## src/rtl/cordic_pkg.sv

```systemverilog
// ============================================================================
// cordic_pkg -- FP32 field layout, Q2.30 constants and FSM encoding.
// Revision: 1.0
// ============================================================================
`default_nettype none

package cordic_pkg;

  localparam int FP_MANT_W = 23;
  localparam int FP_EXP_W  = 8;
  localparam int FP_EXP_LSB = 23;
  localparam int FP_SIGN_POS = 31;
  localparam int EXP_BIAS  = 127;

  localparam logic [31:0] Q_ONE = 32'h4000_0000;
  localparam logic [31:0] Q_MAX = 32'h7FFF_FFFF;
  localparam logic [31:0] Q_MIN = 32'h8000_0000;

  // Largest left shift of the 24-bit mantissa that still fits a signed 32-bit word.
  localparam logic signed [9:0] Q_K_MAX = 10'sd7;

  typedef struct packed {
    logic                 sign;
    logic [FP_EXP_W-1:0]  exp;
    logic [FP_MANT_W:0]   mant;
  } fp_unpacked_t;

  localparam logic [1:0] ST_IDLE   = 2'd0;
  localparam logic [1:0] ST_UNPACK = 2'd1;
  localparam logic [1:0] ST_SHIFT  = 2'd2;
  localparam logic [1:0] ST_FINISH = 2'd3;

  localparam logic [1:0] CLS_NORM = 2'd0;
  localparam logic [1:0] CLS_ZERO = 2'd1;
  localparam logic [1:0] CLS_NAN  = 2'd2;
  localparam logic [1:0] CLS_SAT  = 2'd3;

  function automatic fp_unpacked_t unpack_fp(input logic [31:0] w);
    fp_unpacked_t f;
    f.sign = w[FP_SIGN_POS];
    f.exp  = w[FP_EXP_LSB +: FP_EXP_W];
    f.mant = {(w[FP_EXP_LSB +: FP_EXP_W] != '0), w[FP_MANT_W-1:0]};
    return f;
  endfunction

endpackage

`default_nettype wire

```

## src/rtl/fx_shift_sat.sv

```systemverilog
// ============================================================================
// fx_shift_sat -- bidirectional barrel shift with sign apply, plus signed clamp.
// Revision: 1.0
// ============================================================================
`default_nettype none

module fx_shift_sat #(
  parameter int IN_W  = 24,
  parameter int ACC_W = 34,
  parameter int OUT_W = 32
) (
  input  logic [IN_W-1:0]          mag,
  input  logic signed [9:0]        shamt,
  input  logic                     neg,
  output logic signed [ACC_W-1:0]  shifted,
  input  logic signed [ACC_W-1:0]  acc,
  output logic [OUT_W-1:0]         clamped,
  output logic                     clamp_hit
);

  localparam logic signed [ACC_W-1:0] SAT_MAX = {{(ACC_W-OUT_W+1){1'b0}}, {(OUT_W-1){1'b1}}};
  localparam logic signed [ACC_W-1:0] SAT_MIN = {{(ACC_W-OUT_W+1){1'b1}}, {(OUT_W-1){1'b0}}};
  localparam logic [9:0]              IN_W_V  = 10'(IN_W);

  logic [ACC_W-1:0] w_ext;
  logic [ACC_W-1:0] w_mag;
  logic [9:0]       w_amt;

  always_comb begin
    w_ext = {{(ACC_W-IN_W){1'b0}}, mag};
    w_amt = '0;
    w_mag = '0;
    if (!shamt[9]) begin
      w_amt = $unsigned(shamt);
      w_mag = w_ext << w_amt;
    end else begin
      w_amt = $unsigned(-shamt);
      // Right shifts truncate toward zero because the sign is applied afterwards.
      w_mag = (w_amt >= IN_W_V) ? '0 : (w_ext >> w_amt);
    end
    shifted = neg ? -$signed(w_mag) : $signed(w_mag);
  end

  always_comb begin
    clamp_hit = 1'b0;
    clamped   = acc[OUT_W-1:0];
    if (acc > SAT_MAX) begin
      clamped   = SAT_MAX[OUT_W-1:0];
      clamp_hit = 1'b1;
    end else if (acc < SAT_MIN) begin
      clamped   = SAT_MIN[OUT_W-1:0];
      clamp_hit = 1'b1;
    end
  end

endmodule

`default_nettype wire

```

## src/rtl/cordic_angle_prep.sv

```systemverilog
// ============================================================================
// cordic_angle_prep -- converts FP32 x into Q2.30 angle (x - 128)/128.
// Revision: 1.0
// ============================================================================
`default_nettype none

module cordic_angle_prep
  import cordic_pkg::*;
#(
  parameter int          FRAC_BITS = 30,
  parameter int          EXP_SCALE = 7,
  parameter logic [31:0] OFFSET    = Q_ONE
) (
  input  logic        clk,
  input  logic        aclr,
  input  logic        clk_en,
  input  logic        start,
  input  logic [31:0] dataa,
  output logic [31:0] result,
  output logic        done,
  output logic        busy,
  output logic        sat
);

  localparam logic signed [9:0]  K_ADJ      = 10'(EXP_BIAS + FP_MANT_W + EXP_SCALE - FRAC_BITS);
  localparam logic signed [33:0] OFFSET_EXT = {{2{OFFSET[31]}}, OFFSET};

  logic [1:0]         r_state;
  logic [1:0]         w_state_nxt;
  logic [31:0]        r_operand;
  logic               r_sign;
  logic [23:0]        r_mant;
  logic signed [9:0]  r_k;
  logic [1:0]         r_class;
  logic signed [33:0] r_f;

  logic               w_load;
  logic               w_do_unpack;
  logic               w_do_shift;
  logic               w_do_finish;
  logic               w_done_nxt;
  logic               w_busy_nxt;

  fp_unpacked_t       w_fp;
  logic signed [9:0]  w_k;
  logic [1:0]         w_class;
  logic signed [33:0] w_shifted;
  logic signed [33:0] w_d;
  logic [31:0]        w_clamped;
  logic               w_clamp_hit;
  logic [31:0]        w_res_nxt;
  logic               w_sat_nxt;

  always_ff @(posedge clk or negedge aclr) begin
    if (!aclr) begin
      r_state <= ST_IDLE;
    end else if (clk_en) begin
      r_state <= w_state_nxt;
    end
  end

  always_comb begin
    w_state_nxt = r_state;
    case (r_state)
      ST_IDLE:   if (start) w_state_nxt = ST_UNPACK;
      ST_UNPACK: w_state_nxt = ST_SHIFT;
      ST_SHIFT:  w_state_nxt = ST_FINISH;
      ST_FINISH: w_state_nxt = ST_IDLE;
      default:   w_state_nxt = ST_IDLE;
    endcase
  end

  always_comb begin
    w_load      = (r_state == ST_IDLE) && start;
    w_do_unpack = (r_state == ST_UNPACK);
    w_do_shift  = (r_state == ST_SHIFT);
    w_do_finish = (r_state == ST_FINISH);
    w_done_nxt  = w_do_finish;
    // busy drops together with the done pulse so a start in that cycle is taken.
    w_busy_nxt  = (r_state == ST_IDLE) ? start : !w_do_finish;
  end

  always_comb begin
    w_fp    = unpack_fp(r_operand);
    w_k     = $signed({2'b00, w_fp.exp}) - K_ADJ;
    w_class = CLS_NORM;
    if (w_fp.exp == '0) begin
      w_class = CLS_ZERO;
    end else if (w_fp.exp == '1) begin
      w_class = (w_fp.mant[FP_MANT_W-1:0] != '0) ? CLS_NAN : CLS_SAT;
    end else if (w_k > Q_K_MAX) begin
      w_class = CLS_SAT;
    end
  end

  assign w_d = r_f - OFFSET_EXT;

  fx_shift_sat #(
    .IN_W  (24),
    .ACC_W (34),
    .OUT_W (32)
  ) u_shift_sat (
    .mag       (r_mant),
    .shamt     (r_k),
    .neg       (r_sign),
    .shifted   (w_shifted),
    .acc       (w_d),
    .clamped   (w_clamped),
    .clamp_hit (w_clamp_hit)
  );

  always_comb begin
    w_res_nxt = w_clamped;
    w_sat_nxt = w_clamp_hit;
    case (r_class)
      CLS_NAN: begin
        w_res_nxt = '0;
        w_sat_nxt = 1'b1;
      end
      CLS_SAT: begin
        w_res_nxt = r_sign ? Q_MIN : Q_MAX;
        w_sat_nxt = 1'b1;
      end
      default: ;
    endcase
  end

  always_ff @(posedge clk or negedge aclr) begin
    if (!aclr) begin
      result    <= '0;
      done      <= 1'b0;
      busy      <= 1'b0;
      sat       <= 1'b0;
      r_operand <= '0;
      r_sign    <= 1'b0;
      r_mant    <= '0;
      r_k       <= '0;
      r_class   <= CLS_ZERO;
      r_f       <= '0;
    end else if (clk_en) begin
      done <= w_done_nxt;
      busy <= w_busy_nxt;
      if (w_load) begin
        r_operand <= dataa;
      end
      if (w_do_unpack) begin
        r_sign  <= w_fp.sign;
        r_mant  <= w_fp.mant;
        r_k     <= w_k;
        r_class <= w_class;
      end
      if (w_do_shift) begin
        r_f <= (r_class == CLS_NORM) ? w_shifted : '0;
      end
      if (w_do_finish) begin
        result <= w_res_nxt;
        sat    <= w_sat_nxt;
      end
    end
  end

endmodule

`default_nettype wire

```

## config.mk

```make
export PLATFORM = ihp-sg13g2
export DESIGN_NAME = cordic_angle_prep
export DESIGN_NICKNAME = d
export VERILOG_FILES = /design/src/rtl/cordic_pkg.sv /design/src/rtl/fx_shift_sat.sv /design/src/rtl/cordic_angle_prep.sv
export SDC_FILE = /design/constraint.sdc
export NUM_CORES = 1
export LEC_CHECK = 0
export BUFFER_PORTS_ARGS = -buffer_cell sg13g2_buf_2
export CAP_MARGIN = 10
export CORE_MARGIN = 22
export CORE_UTILIZATION = 28
export DETAILED_ROUTE_END_ITERATION = 6
export PLACE_DENSITY_LB_ADDON = 0.2
export SLEW_MARGIN = 15
export SYNTH_ARGS = -nofsm -noshare
export SYNTH_HDL_FRONTEND = slang
export SYNTH_SLANG_ARGS = --single-unit
```

## constraint.sdc

```tcl
create_clock -name clk -period 4.6 [get_ports clk]
set_clock_uncertainty 0.05 [all_clocks]
set_input_delay 0.69 -clock clk [delete_from_list [all_inputs] [get_ports clk]]
set_output_delay 0.69 -clock clk [all_outputs]
set_load 0.05 [all_outputs]
```

==> impl_metrics.yaml, run 1 <==
drt:
  metal3_length_mm: 23.20
  routed_wl_mm: 47.85
  routedWlPerCell_um: 35.08
  dr_wl_metal4_mm: 1.582
  ant_nets: 0
  viasPerCell: 7.026
  drt_pass1_iterations: 4
  dr.first_iter.drc_count: 555
  wl_metal2_mm: 23.01
  route.detailed.drc: 0
  num_vias: 9584
sta:
  fin_tns_setup_ns: 0
  worst_hold_slack_ns: 0.2258
  drv_fanout: 1
  max_freq_mhz: 282.4
  setup_viol: 0
  drv_slew: 0
  period_minus_slack_ns: 3.541
  finalHoldViolCount: 0
  final.period_utilization_pct: 76.98
  rsz0062_at_grt: "no"
  worstMarginPinSlew_ns: 0.6577
  maxSlewHeadroom_pct: 73.77
clock_network:
  post_cts_resized: 0
  htreeDepth: 5
  clock_sinks: 139
  clock_latency_ns: 0.38
  cts_setup_buffers: 0
  cts_tree: "built"
  numCtsBuffers: 49
  clock-root-buffer: "buf_8"
  cts_buffer_depth: 3
  clkTransAtPathRegs_ns: 0.03
  cts_hold_buf: 0
layout:
  final_cell_area_um2: 20530
  nets: 1391
  syn2layout_area_growth_pct: 11.02
  antennaDiodeCount: 0
  drive_above_1_share_pct: 9.531
  regArea_um2: 6809
  multiInputGateArea_um2: 10200
  n_fill_cell: 4378
logic_synthesis:
  syn_nets: 1266
  ys_seq_area_share_pct: 36.83
  synth_simple_gate_area_share_pct: 24.31
  synth_area_per_cell_um2: 15.03
  synth_comb_area_leader: "simple AND/OR/NAND/NOR gates"
  synth_area_leader_cell: "dfrbpq_1"
  synth_cell_types: 33
  synthXorXnorAreaFrac_pct: 2.120
  syn_area_um2: 18490
  synth_compound_area_share_pct: 13.25
  synth_commonest_cells: "nand2_1, dfrbpq_1, nand3_1"
  yosysTopAreaCellShare_pct: 36.83
  yosysMostFrequentCell: "nand2_1"
  synth.area.top_cells: "dfrbpq_1, mux2_1, nand2_1"
  ys.flop_type: "dfrbpq_1"
  ys_seq_elements: 139
  synthMuxAreaShare_pct: 15.47
  postSynthCellCount: 1230
  yosys_warnings: 1
placed_design:
  place.port_buffers: 70
  dp_hpwl_mm: 38.38
  dpl_cell_area_um2: 18970
  place_congestion: 0.5105
worst_setup_path:
  cp_data_arrival_time_ns: 3.76
  required_ns: 4.82
  crit_fanout: 8
  end_kind: "flip-flop"
  reg2reg_from: "r_k[1]"
  startpoint_type: "flip-flop"
  worstSetupPathType: "flip-flop to flip-flop"
  ff2ff_path_depth: 16
  r2r_slack_ns: 1.06
  rr_endpoint: "r_f[23]"
worst_hold_path:
  min_to: "r_sign"
  hp-class: "flip-flop to flip-flop"
  hp-start: "r_operand[31]"
  hold_depth: 2
die:
  initial_core_util_pct: 28.43
  dieWidth_um: 301.0
  ioPinCount: 71
  well_tap_count: 0
  dieArea_um2: 90600
  coreArea_um2: 65040
  die_y_um: 301.0
  num_rows: 67
global_routing:
  metal4_usage_pct: 0
  track_usage_pct: 6.942
  grt_pass1_wl_mm: 71.22
  use_metal2_pct: 15.97
  grt_pass1_vias: 9766
  grt_max_degree: 17
  antenna_found_initial: 0
  grt_overflow_total: 0
  grt.busiest_layer: "Metal2"
  grt_use_metal3_pct: 12.16
pwr:
  power.internal_w: 0.004927
  p_per_area_nw_per_um2: 397.8
  peakVddDrop_mv: 5.234
  clockPowerShare_pct: 18.3
  comb_power_share_pct: 48.1
  seq_power_share_pct: 33.6
  p_sw_w: 0.003236
  leakage_nw: 2874
  switching_share_pct: 39.63
flow_run:
  maxCapViolCount: 0
run_status:
  violations: "fanout limit"
  status: "complete, but fails checks"
==> per-layer routing <==
metal / up-vias / share of wire (%)
Metal4: 6 / 3.3
Metal5: - / 0.14
Metal3: 275 / 48
Metal1: 4771 / -
Metal2: 4532 / 48
==> sequential cells by signal, indices dropped and copies added, names as in the netlist <==
signal	count
r_f	34
r_operand	32
result	32
r_mant	24
r_k	9
r_class	2
r_state	2
busy	1
done	1
r_sign	1
sat	1
==> power groups by stage <==
| stage | registers [W] | logic, W | clock network, W |
|---|---|---|---|
| final | 0.00274 | 0.00393 | 0.00150 |
| after global routing | 0.00281 | 0.00425 | 0.00158 |
| after CTS | 0.00275 | 0.00389 | 0.00152 |
| after detailed placement | 0.00276 | 0.00388 | 0 |
| after global placement | 0.00276 | 0.00389 | 0 |
| after floorplan | 0.00276 | 0.00288 | 0 |
==> worst max-delay path by stage <==
stage | startpoint | to | slack (ns)
6_report | r_k[1] | r_f[23] | 1.06
2_1_floorplan | r_k[1] | r_f[19] | 2.33
4_1_cts | r_k[1] | r_f[23] | 1.11
5_1_grt | r_k[1] | r_f[26] | 0.83
3_5_place_dp | r_k[1] | r_f[23] | 1.09
3_3_place_gp | r_k[1] | r_f[23] | 1.22
==> stage by stage <==
stage	std cells	worst slack, ns	utilization (%)	total power, W
2_1_floorplan	1230	2.335	-	0.005640
5_1_grt	1364	0.8279	31.57	0.008645
6_report	1364	1.059	31.57	0.008166
4_1_cts	1364	1.112	31.57	0.008159
3_5_place_dp	1304	1.089	29.16	0.006639
3_3_place_gp	1304	1.218	29.16	0.006650
==> worst max-delay path, stage by stage, from the launching register on <==
cell	delay [ns]
dfrbpq_1	0.25
buf_1	0.22
buf_2	0.19
buf_1	0.17
buf_1	0.32
buf_1	0.30
mux4_1	0.30
mux2_1	0.12
nand2_1	0.04
nand3_1	0.24
nor4_2	0.24
nand4_1	0.13
buf_1	0.18
nor3_2	0.25
buf_1	0.21
nand4_1	0.14
nand3_1	0.06
==> cell usage in the layout (no fill, tap or decap) <==
cell      instances
a21oi_1          55
nor2_1           57
xnor2_1          13
inv_1            76
a22oi_1          60
nand3b_1         10
nand2_1         158
and2_1           24
nand4_1          33
nor4_1           14
buf_8            33
or2_1             9
a21o_1           21
xor2_1           14
buf_1           131
buf_16           16
nor2b_1           9
o21ai_1          82
nor3_1           19
nand2_2           1
nand3_1         116
buf_2            72
mux2_1          103
nor3_2            4
nand2b_1         18
or3_1             6
and3_1           10
dfrbpq_1        139
nor4_2            4
and4_1            5
mux4_1           26
a221oi_1         20
or4_1             6
==> cell families after synthesis <==
family / Yosys count
flip-flops: 139
buffers and inverters: 194
AO/OA/AOI/OAI: 238
AND/OR/NAND/NOR: 503
multiplexers: 129
XOR/XNOR: 27
==> layout make-up <==
cell class	instances	area share (%)
Clock buffer	49	7.327
Clock inverter	11	0.2916
Timing Repair Buffer	203	7.813
Sequential cell	139	33.17
Inverter	65	1.723
Multi-Input combinational cell	897	49.68
No activity file was read; power rests on OpenSTA's default activity.
==> run 2, diff against run 1 <==
--- a/config.mk
+++ b/config.mk
@@ -5,6 +5,7 @@
 export SDC_FILE = /design/constraint.sdc
 export NUM_CORES = 1
 export LEC_CHECK = 0
+export ABC_AREA = 1
 export BUFFER_PORTS_ARGS = -buffer_cell sg13g2_buf_2
 export CAP_MARGIN = 10
 export CORE_MARGIN = 22
==> constraint.sdc (replaced) <==
create_clock -name clk -period 3.2 [get_ports clk]
set_clock_uncertainty 0.05 [all_clocks]
set_input_delay 0.48 -clock clk [delete_from_list [all_inputs] [get_ports clk]]
set_output_delay 0.48 -clock clk [all_outputs]
set_load 0.05 [all_outputs]
==> impl_metrics.yaml, run 2 <==
worst_setup_path:
  end_kind: "flip-flop"
  required_ns: 3.39
  cp_data_arrival_time_ns: 3.13
  r2r_slack_ns: 0.26
  startpoint_type: "flip-flop"
  crit_fanout: 8
  worstSetupPathType: "flip-flop to flip-flop"
logic_synthesis:
  syn_area_um2: 16870
  yosysTopAreaCellShare_pct: 40.37
  ys_seq_area_share_pct: 40.37
  synth.area.top_cells: "dfrbpq_1, nand2_1, o21ai_1"
  ys_seq_elements: 139
  synth_area_per_cell_um2: 12.75
  yosys_warnings: 1
  synth_commonest_cells: "nand2_1, o21ai_1, inv_1"
  synth_cell_types: 31
  ys.flop_type: "dfrbpq_1"
  postSynthCellCount: 1323
  syn_nets: 1359
  synth_area_leader_cell: "dfrbpq_1"
  yosysMostFrequentCell: "nand2_1"
clock_network:
  cts_setup_buffers: 0
  clock_sinks: 139
  cts_buffer_depth: 3
  clock-root-buffer: "buf_8"
  clock_latency_ns: 0.37
  cts_hold_buf: 0
  post_cts_resized: 0
  cts_tree: "built"
  htreeDepth: 5
  numCtsBuffers: 49
  clkTransAtPathRegs_ns: 0.03
layout:
  top_regs: "r_f: 34 flops, r_operand: 32 flops, result: 32 flops"
  antennaDiodeCount: 0
  drive_above_1_share_pct: 10.63
  layout_common_cells: "nand2_1, o21ai_1, inv_1"
  largest_register_ffs: 34
  nets: 1542
  final_cell_area_um2: 19410
  largest_register: "r_f"
  n_fill_cell: 4067
  syn2layout_area_growth_pct: 15.08
  final_common_cell: "nand2_1"
sta:
  period_minus_slack_ns: 2.944
  drv_fanout: 1
  rsz0062_at_grt: "no"
  fin_tns_setup_ns: 0
  drv_slew: 0
  finalHoldViolCount: 0
  max_freq_mhz: 339.7
  worstMarginPinSlew_ns: 0.5144
  final.period_utilization_pct: 91.99
  setup_viol: 0
  maxSlewHeadroom_pct: 79.49
die:
  well_tap_count: 0
  die_y_um: 289.4
  dieWidth_um: 289.4
  num_rows: 64
  ioPinCount: 71
  initial_core_util_pct: 28.43
  coreArea_um2: 59340
  dieArea_um2: 83780
drt:
  dr.first_iter.drc_count: 467
  route.detailed.drc: 0
  ant_nets: 0
  routed_wl_mm: 40.07
  viasPerCell: 6.189
  num_vias: 9377
  drt_pass1_iterations: 5
  routedWlPerCell_um: 26.45
placed_design:
  place_congestion: 0.4977
  dpl_cell_area_um2: 17840
  place.port_buffers: 70
  dp_hpwl_mm: 32.47
pwr:
  p_per_area_nw_per_um2: 541.0
  leakage_nw: 2568
  peakVddDrop_mv: 8.124
global_routing:
  antenna_found_initial: 0
  grt.busiest_layer: "Metal2"
  metal4_usage_pct: 0.2358
  grt_max_degree: 17
  grt_pass1_vias: 9734
  grt_pass1_wl_mm: 63.01
  track_usage_pct: 6.349
  use_metal2_pct: 14.63
  grt_use_metal3_pct: 10.91
  grt_overflow_total: 0
run_status:
  status: "complete, but fails checks"
  violations: "fanout limit"
flow_run:
  maxCapViolCount: 0
worst_hold_path:
  hp-class: "primary input to flip-flop"
[run 2: cell families after synthesis]
family | count (synthesis) | synth area share, %
buffers and inverters | 232 | 9.402
XOR/XNOR | 7 | 0.6024
AO/OA/AOI/OAI | 358 | 19.98
flip-flops | 139 | 40.37
AND/OR/NAND/NOR | 560 | 26.74
multiplexers | 27 | 2.904
[run 2: cell type report]
type / instances / area (µm²) / area share (%)
Sequential cell: 139 / 6809 / 35.08
Clock inverter: 11 / 59.88 / 0.3084
Multi-Input combinational cell: 952 / 8481 / 43.69
Inverter: 152 / 841.9 / 4.337
Clock buffer: 49 / 1504 / 7.748
Timing Repair Buffer: 212 / 1716 / 8.842
[run 2: worst paths after layout]
check	startpoint	depth (start not counted)	endpoint
hold reg to reg	result[17]	2	result[17]
max in group asynchronous	aclr	5	r_operand[8]
min in group asynchronous	aclr	1	r_f[6]
hold / removal	clk_en	2	busy
setup / recovery	r_k[0]	22	r_f[23]
setup reg to reg	r_k[0]	22	r_f[23]
[run 2: worst max-delay path, stage by stage (launching register included)]
cell	delay (ns)
dfrbpq_1	0.21
buf_1	0.16
buf_1	0.19
buf_2	0.16
nor2_1	0.07
a21oi_1	0.12
inv_1	0.05
a22oi_1	0.18
nand2_1	0.09
o21ai_1	0.11
nor2_1	0.09
inv_1	0.05
o21ai_1	0.06
a21oi_1	0.19
nand4_1	0.21
nor3_2	0.12
buf_1	0.13
nand2_2	0.10
nor2b_2	0.13
nand3_1	0.12
nand3_1	0.06
nand2_1	0.05
o21ai_1	0.09
[run 2: power breakdown]
part	total, W	switching (W)	internal, W
Clock	0.00215	0.000661	0.00149
Combinational	0.00469	0.00316	0.00152
Sequential	0.00366	0.000287	0.00337
[run 2: per-stage QoR]
| step | power [W] | worst slack, ns | std cells | util (%) | hold WS (ns) |
|---|---|---|---|---|---|
| final | 0.01050 | 0.2563 | 1515 | 32.71 | 0.2199 |
| after global routing | 0.01129 | 0.005315 | 1515 | 32.71 | 0.1926 |
| after CTS | 0.01056 | 0.2034 | 1515 | 32.70 | 0.1771 |
| after detailed placement | 0.008354 | 0.2488 | 1455 | 30.06 | 0.2299 |
| after global placement | 0.008379 | 0.2792 | 1455 | 30.06 | 0.2269 |
| after floorplan | 0.007041 | 0.8037 | 1323 | - | 0.2154 |
[run 2: routing by layer]
layer / wire length, µm / vias up
Metal2: 19270 / 4303
Metal5: 4 / -
Metal4: 1457 / 2
Metal1: - / 4862
Metal3: 19340 / 210
==> run 3, diff against run 2 <==
==> constraint.sdc (replaced) <==
create_clock -name clk -period 3.37 [get_ports clk]
set_clock_uncertainty 0.05 [all_clocks]
set_input_delay 0.5055 -clock clk [delete_from_list [all_inputs] [get_ports clk]]
set_output_delay 0.5055 -clock clk [all_outputs]
set_load 0.05 [all_outputs]
==> impl_metrics.yaml, run 3 (synthesis results as in run 2) <==
run_status:
  status: "complete, but fails checks"
  violations: "fanout limit"
drt:
  metal3_length_mm: 19.21
  viasPerCell: 6.112
  dr.first_iter.drc_count: 440
  wl_metal2_mm: 19.26
  drt_pass1_iterations: 4
  routed_wl_mm: 39.83
  dr_wl_metal4_mm: 1.340
  num_vias: 9248
  route.detailed.drc: 0
  ant_nets: 0
  routedWlPerCell_um: 26.33
worst_setup_path:
  cp.buffers_inverters: 6
  cp_slowest_cell: "dfrbpq_1"
  cp_data_arrival_time_ns: 3.21
  rr_endpoint: "r_f[32]"
  slowest_delay_ns: 0.25
  crit_start: "r_k[0]"
  critPathTopFamily: "simple AND/OR/NAND/NOR gates"
  crit_top_cell: "nand2_1"
  required_ns: 3.57
  crit_chain: "buf_1 > buf_1 > buf_1 > o21ai_1 > a22oi_1 > nand2_1 > o21ai_1 > mux2_1 > inv_1 > a22oi_1 > nand2_1 > inv_1 > and3_1 > nor2b_1 > nand4_1 > nand2_1 > buf_1 > nand3_1 > nand2_1 > nand3_1 > nand2_1"
  reg2reg_from: "r_k[0]"
  startpoint_type: "flip-flop"
  crit_fanout: 8
  r2r_slack_ns: 0.36
  path_depth: 21
  ff2ff_path_depth: 21
  end_kind: "flip-flop"
  worstSetupPathType: "flip-flop to flip-flop"
  crit_path_end: "r_f[32]"
sta:
  drv_slew: 0
  period_minus_slack_ns: 3.008
  worstMarginPinSlew_ns: 0.5583
  final.period_utilization_pct: 89.25
  max_freq_mhz: 332.5
  worst_slack_ns: 0.3624
  drv_fanout: 1
  setup_viol: 0
  fin_tns_setup_ns: 0
  maxSlewHeadroom_pct: 77.73
  rsz0062_at_grt: "no"
  finalHoldViolCount: 0
global_routing:
  grt_overflow_total: 0
  grt_max_degree: 17
  grt_pass1_vias: 9446
  track_usage_pct: 6.233
  antenna_found_initial: 0
  grt_pass1_wl_mm: 61.82
pwr:
  peakVddDrop_mv: 7.530
  leakage_nw: 2567
  p_per_area_nw_per_um2: 512.4
worst_hold_path:
  hp-class: "flip-flop to flip-flop"
placed_design:
  dp_worst_setup_slack_ns: 0.4089
  place_congestion: 0.5103
  dp_hpwl_mm: 32.61
  dpl_cell_area_um2: 17740
  place.port_buffers: 70
layout:
  syn2layout_area_growth_pct: 14.73
  largest_register_ffs: 34
  multiInputGateArea_um2: 8473
  final_common_cell: "nand2_1"
  layout_common_cells: "nand2_1, o21ai_1, inv_1"
  final_cell_area_um2: 19350
  nets: 1540
  drive_above_1_share_pct: 9.650
  antennaDiodeCount: 0
  top_regs: "r_f: 34 flops, r_operand: 32 flops, result: 32 flops"
  largest_register: "r_f"
  n_fill_cell: 4088
  regArea_um2: 6809
die:
  num_rows: 64
  ioPinCount: 71
  coreArea_um2: 59340
  dieWidth_um: 289.4
  initial_core_util_pct: 28.43
  well_tap_count: 0
  dieArea_um2: 83780
  die_y_um: 289.4
clock_network:
  cts_hold_buf: 0
  cts_tree: "built"
  cts_buffer_depth: 3
  numCtsBuffers: 49
  clock_latency_ns: 0.38
  clock-root-buffer: "buf_8"
  htreeDepth: 5
  clock_sinks: 139
  clkTransAtPathRegs_ns: 0.03
flow_run:
  maxCapViolCount: 0
run 3: cell count changes in the layout (fill, tap and decap cells not counted):
cell | before | now
buf_8 | 34 | 33
buf_2 | 85 | 73
buf_1 | 125 | 136
nand2_2 | 11 | 9
nand2_1 | 268 | 270
run 3: metal layers:
metal	up-vias	global-route usage, %	share of wire [%]
Metal1	4869	-	-
Metal2	4175	14.36	48
Metal3	200	10.86	48
Metal4	4	0.04613	3.4
Metal5	-	0	0.048
run 3: final cells by class:
cell class | count | area share [%]
Clock buffer | 49 | 7.772
Inverter | 152 | 4.350
Clock inverter | 11 | 0.3094
Timing Repair Buffer | 210 | 8.597
Multi-Input combinational cell | 952 | 43.78
Sequential cell | 139 | 35.19
run 3: what timing repair did:
action,CTS,global route
setup endpoints to repair,0,1
resized for setup,0,0
setup buffers,0,6
run 3: how the worst min path moves through the flow:
stage,from,cells after the start,end
final,result[5],2,result[5]
after global routing,clk_en,2,busy
after CTS,clk_en,2,busy
after detailed placement,r_operand[20],2,r_mant[20]
after global placement,result[9],2,result[9]
after floorplan,r_f[23],2,r_f[23]
run 3: where the power goes:
group / internal (W) / switching [W]
Combinational: 0.00142 / 0.00299
Clock: 0.00142 / 0.000608
Sequential: 0.00320 / 0.000279
run 3: per-stage QoR:
stage | util, % | hold slack (ns) | power, W | cells
floorplan | - | 0.2154 | 0.006686 | 1323
global placement | 29.90 | 0.2277 | 0.007898 | 1447
detailed placement | 29.90 | 0.2280 | 0.007899 | 1447
CTS | 32.54 | 0.2144 | 0.009965 | 1507
global route | 32.61 | 0.2200 | 0.01064 | 1513
finish | 32.61 | 0.2325 | 0.009917 | 1513
run 3: worst register-to-register path, stage delays in order, from the launching register on:
cell	delay, ns
dfrbpq_1	0.25
buf_1	0.17
buf_1	0.18
buf_1	0.18
o21ai_1	0.15
a22oi_1	0.19
nand2_1	0.08
o21ai_1	0.09
mux2_1	0.14
inv_1	0.07
a22oi_1	0.15
nand2_1	0.11
inv_1	0.04
and3_1	0.12
nor2b_1	0.13
nand4_1	0.15
nand2_1	0.17
buf_1	0.19
nand3_1	0.10
nand2_1	0.05
nand3_1	0.07
nand2_1	0.04
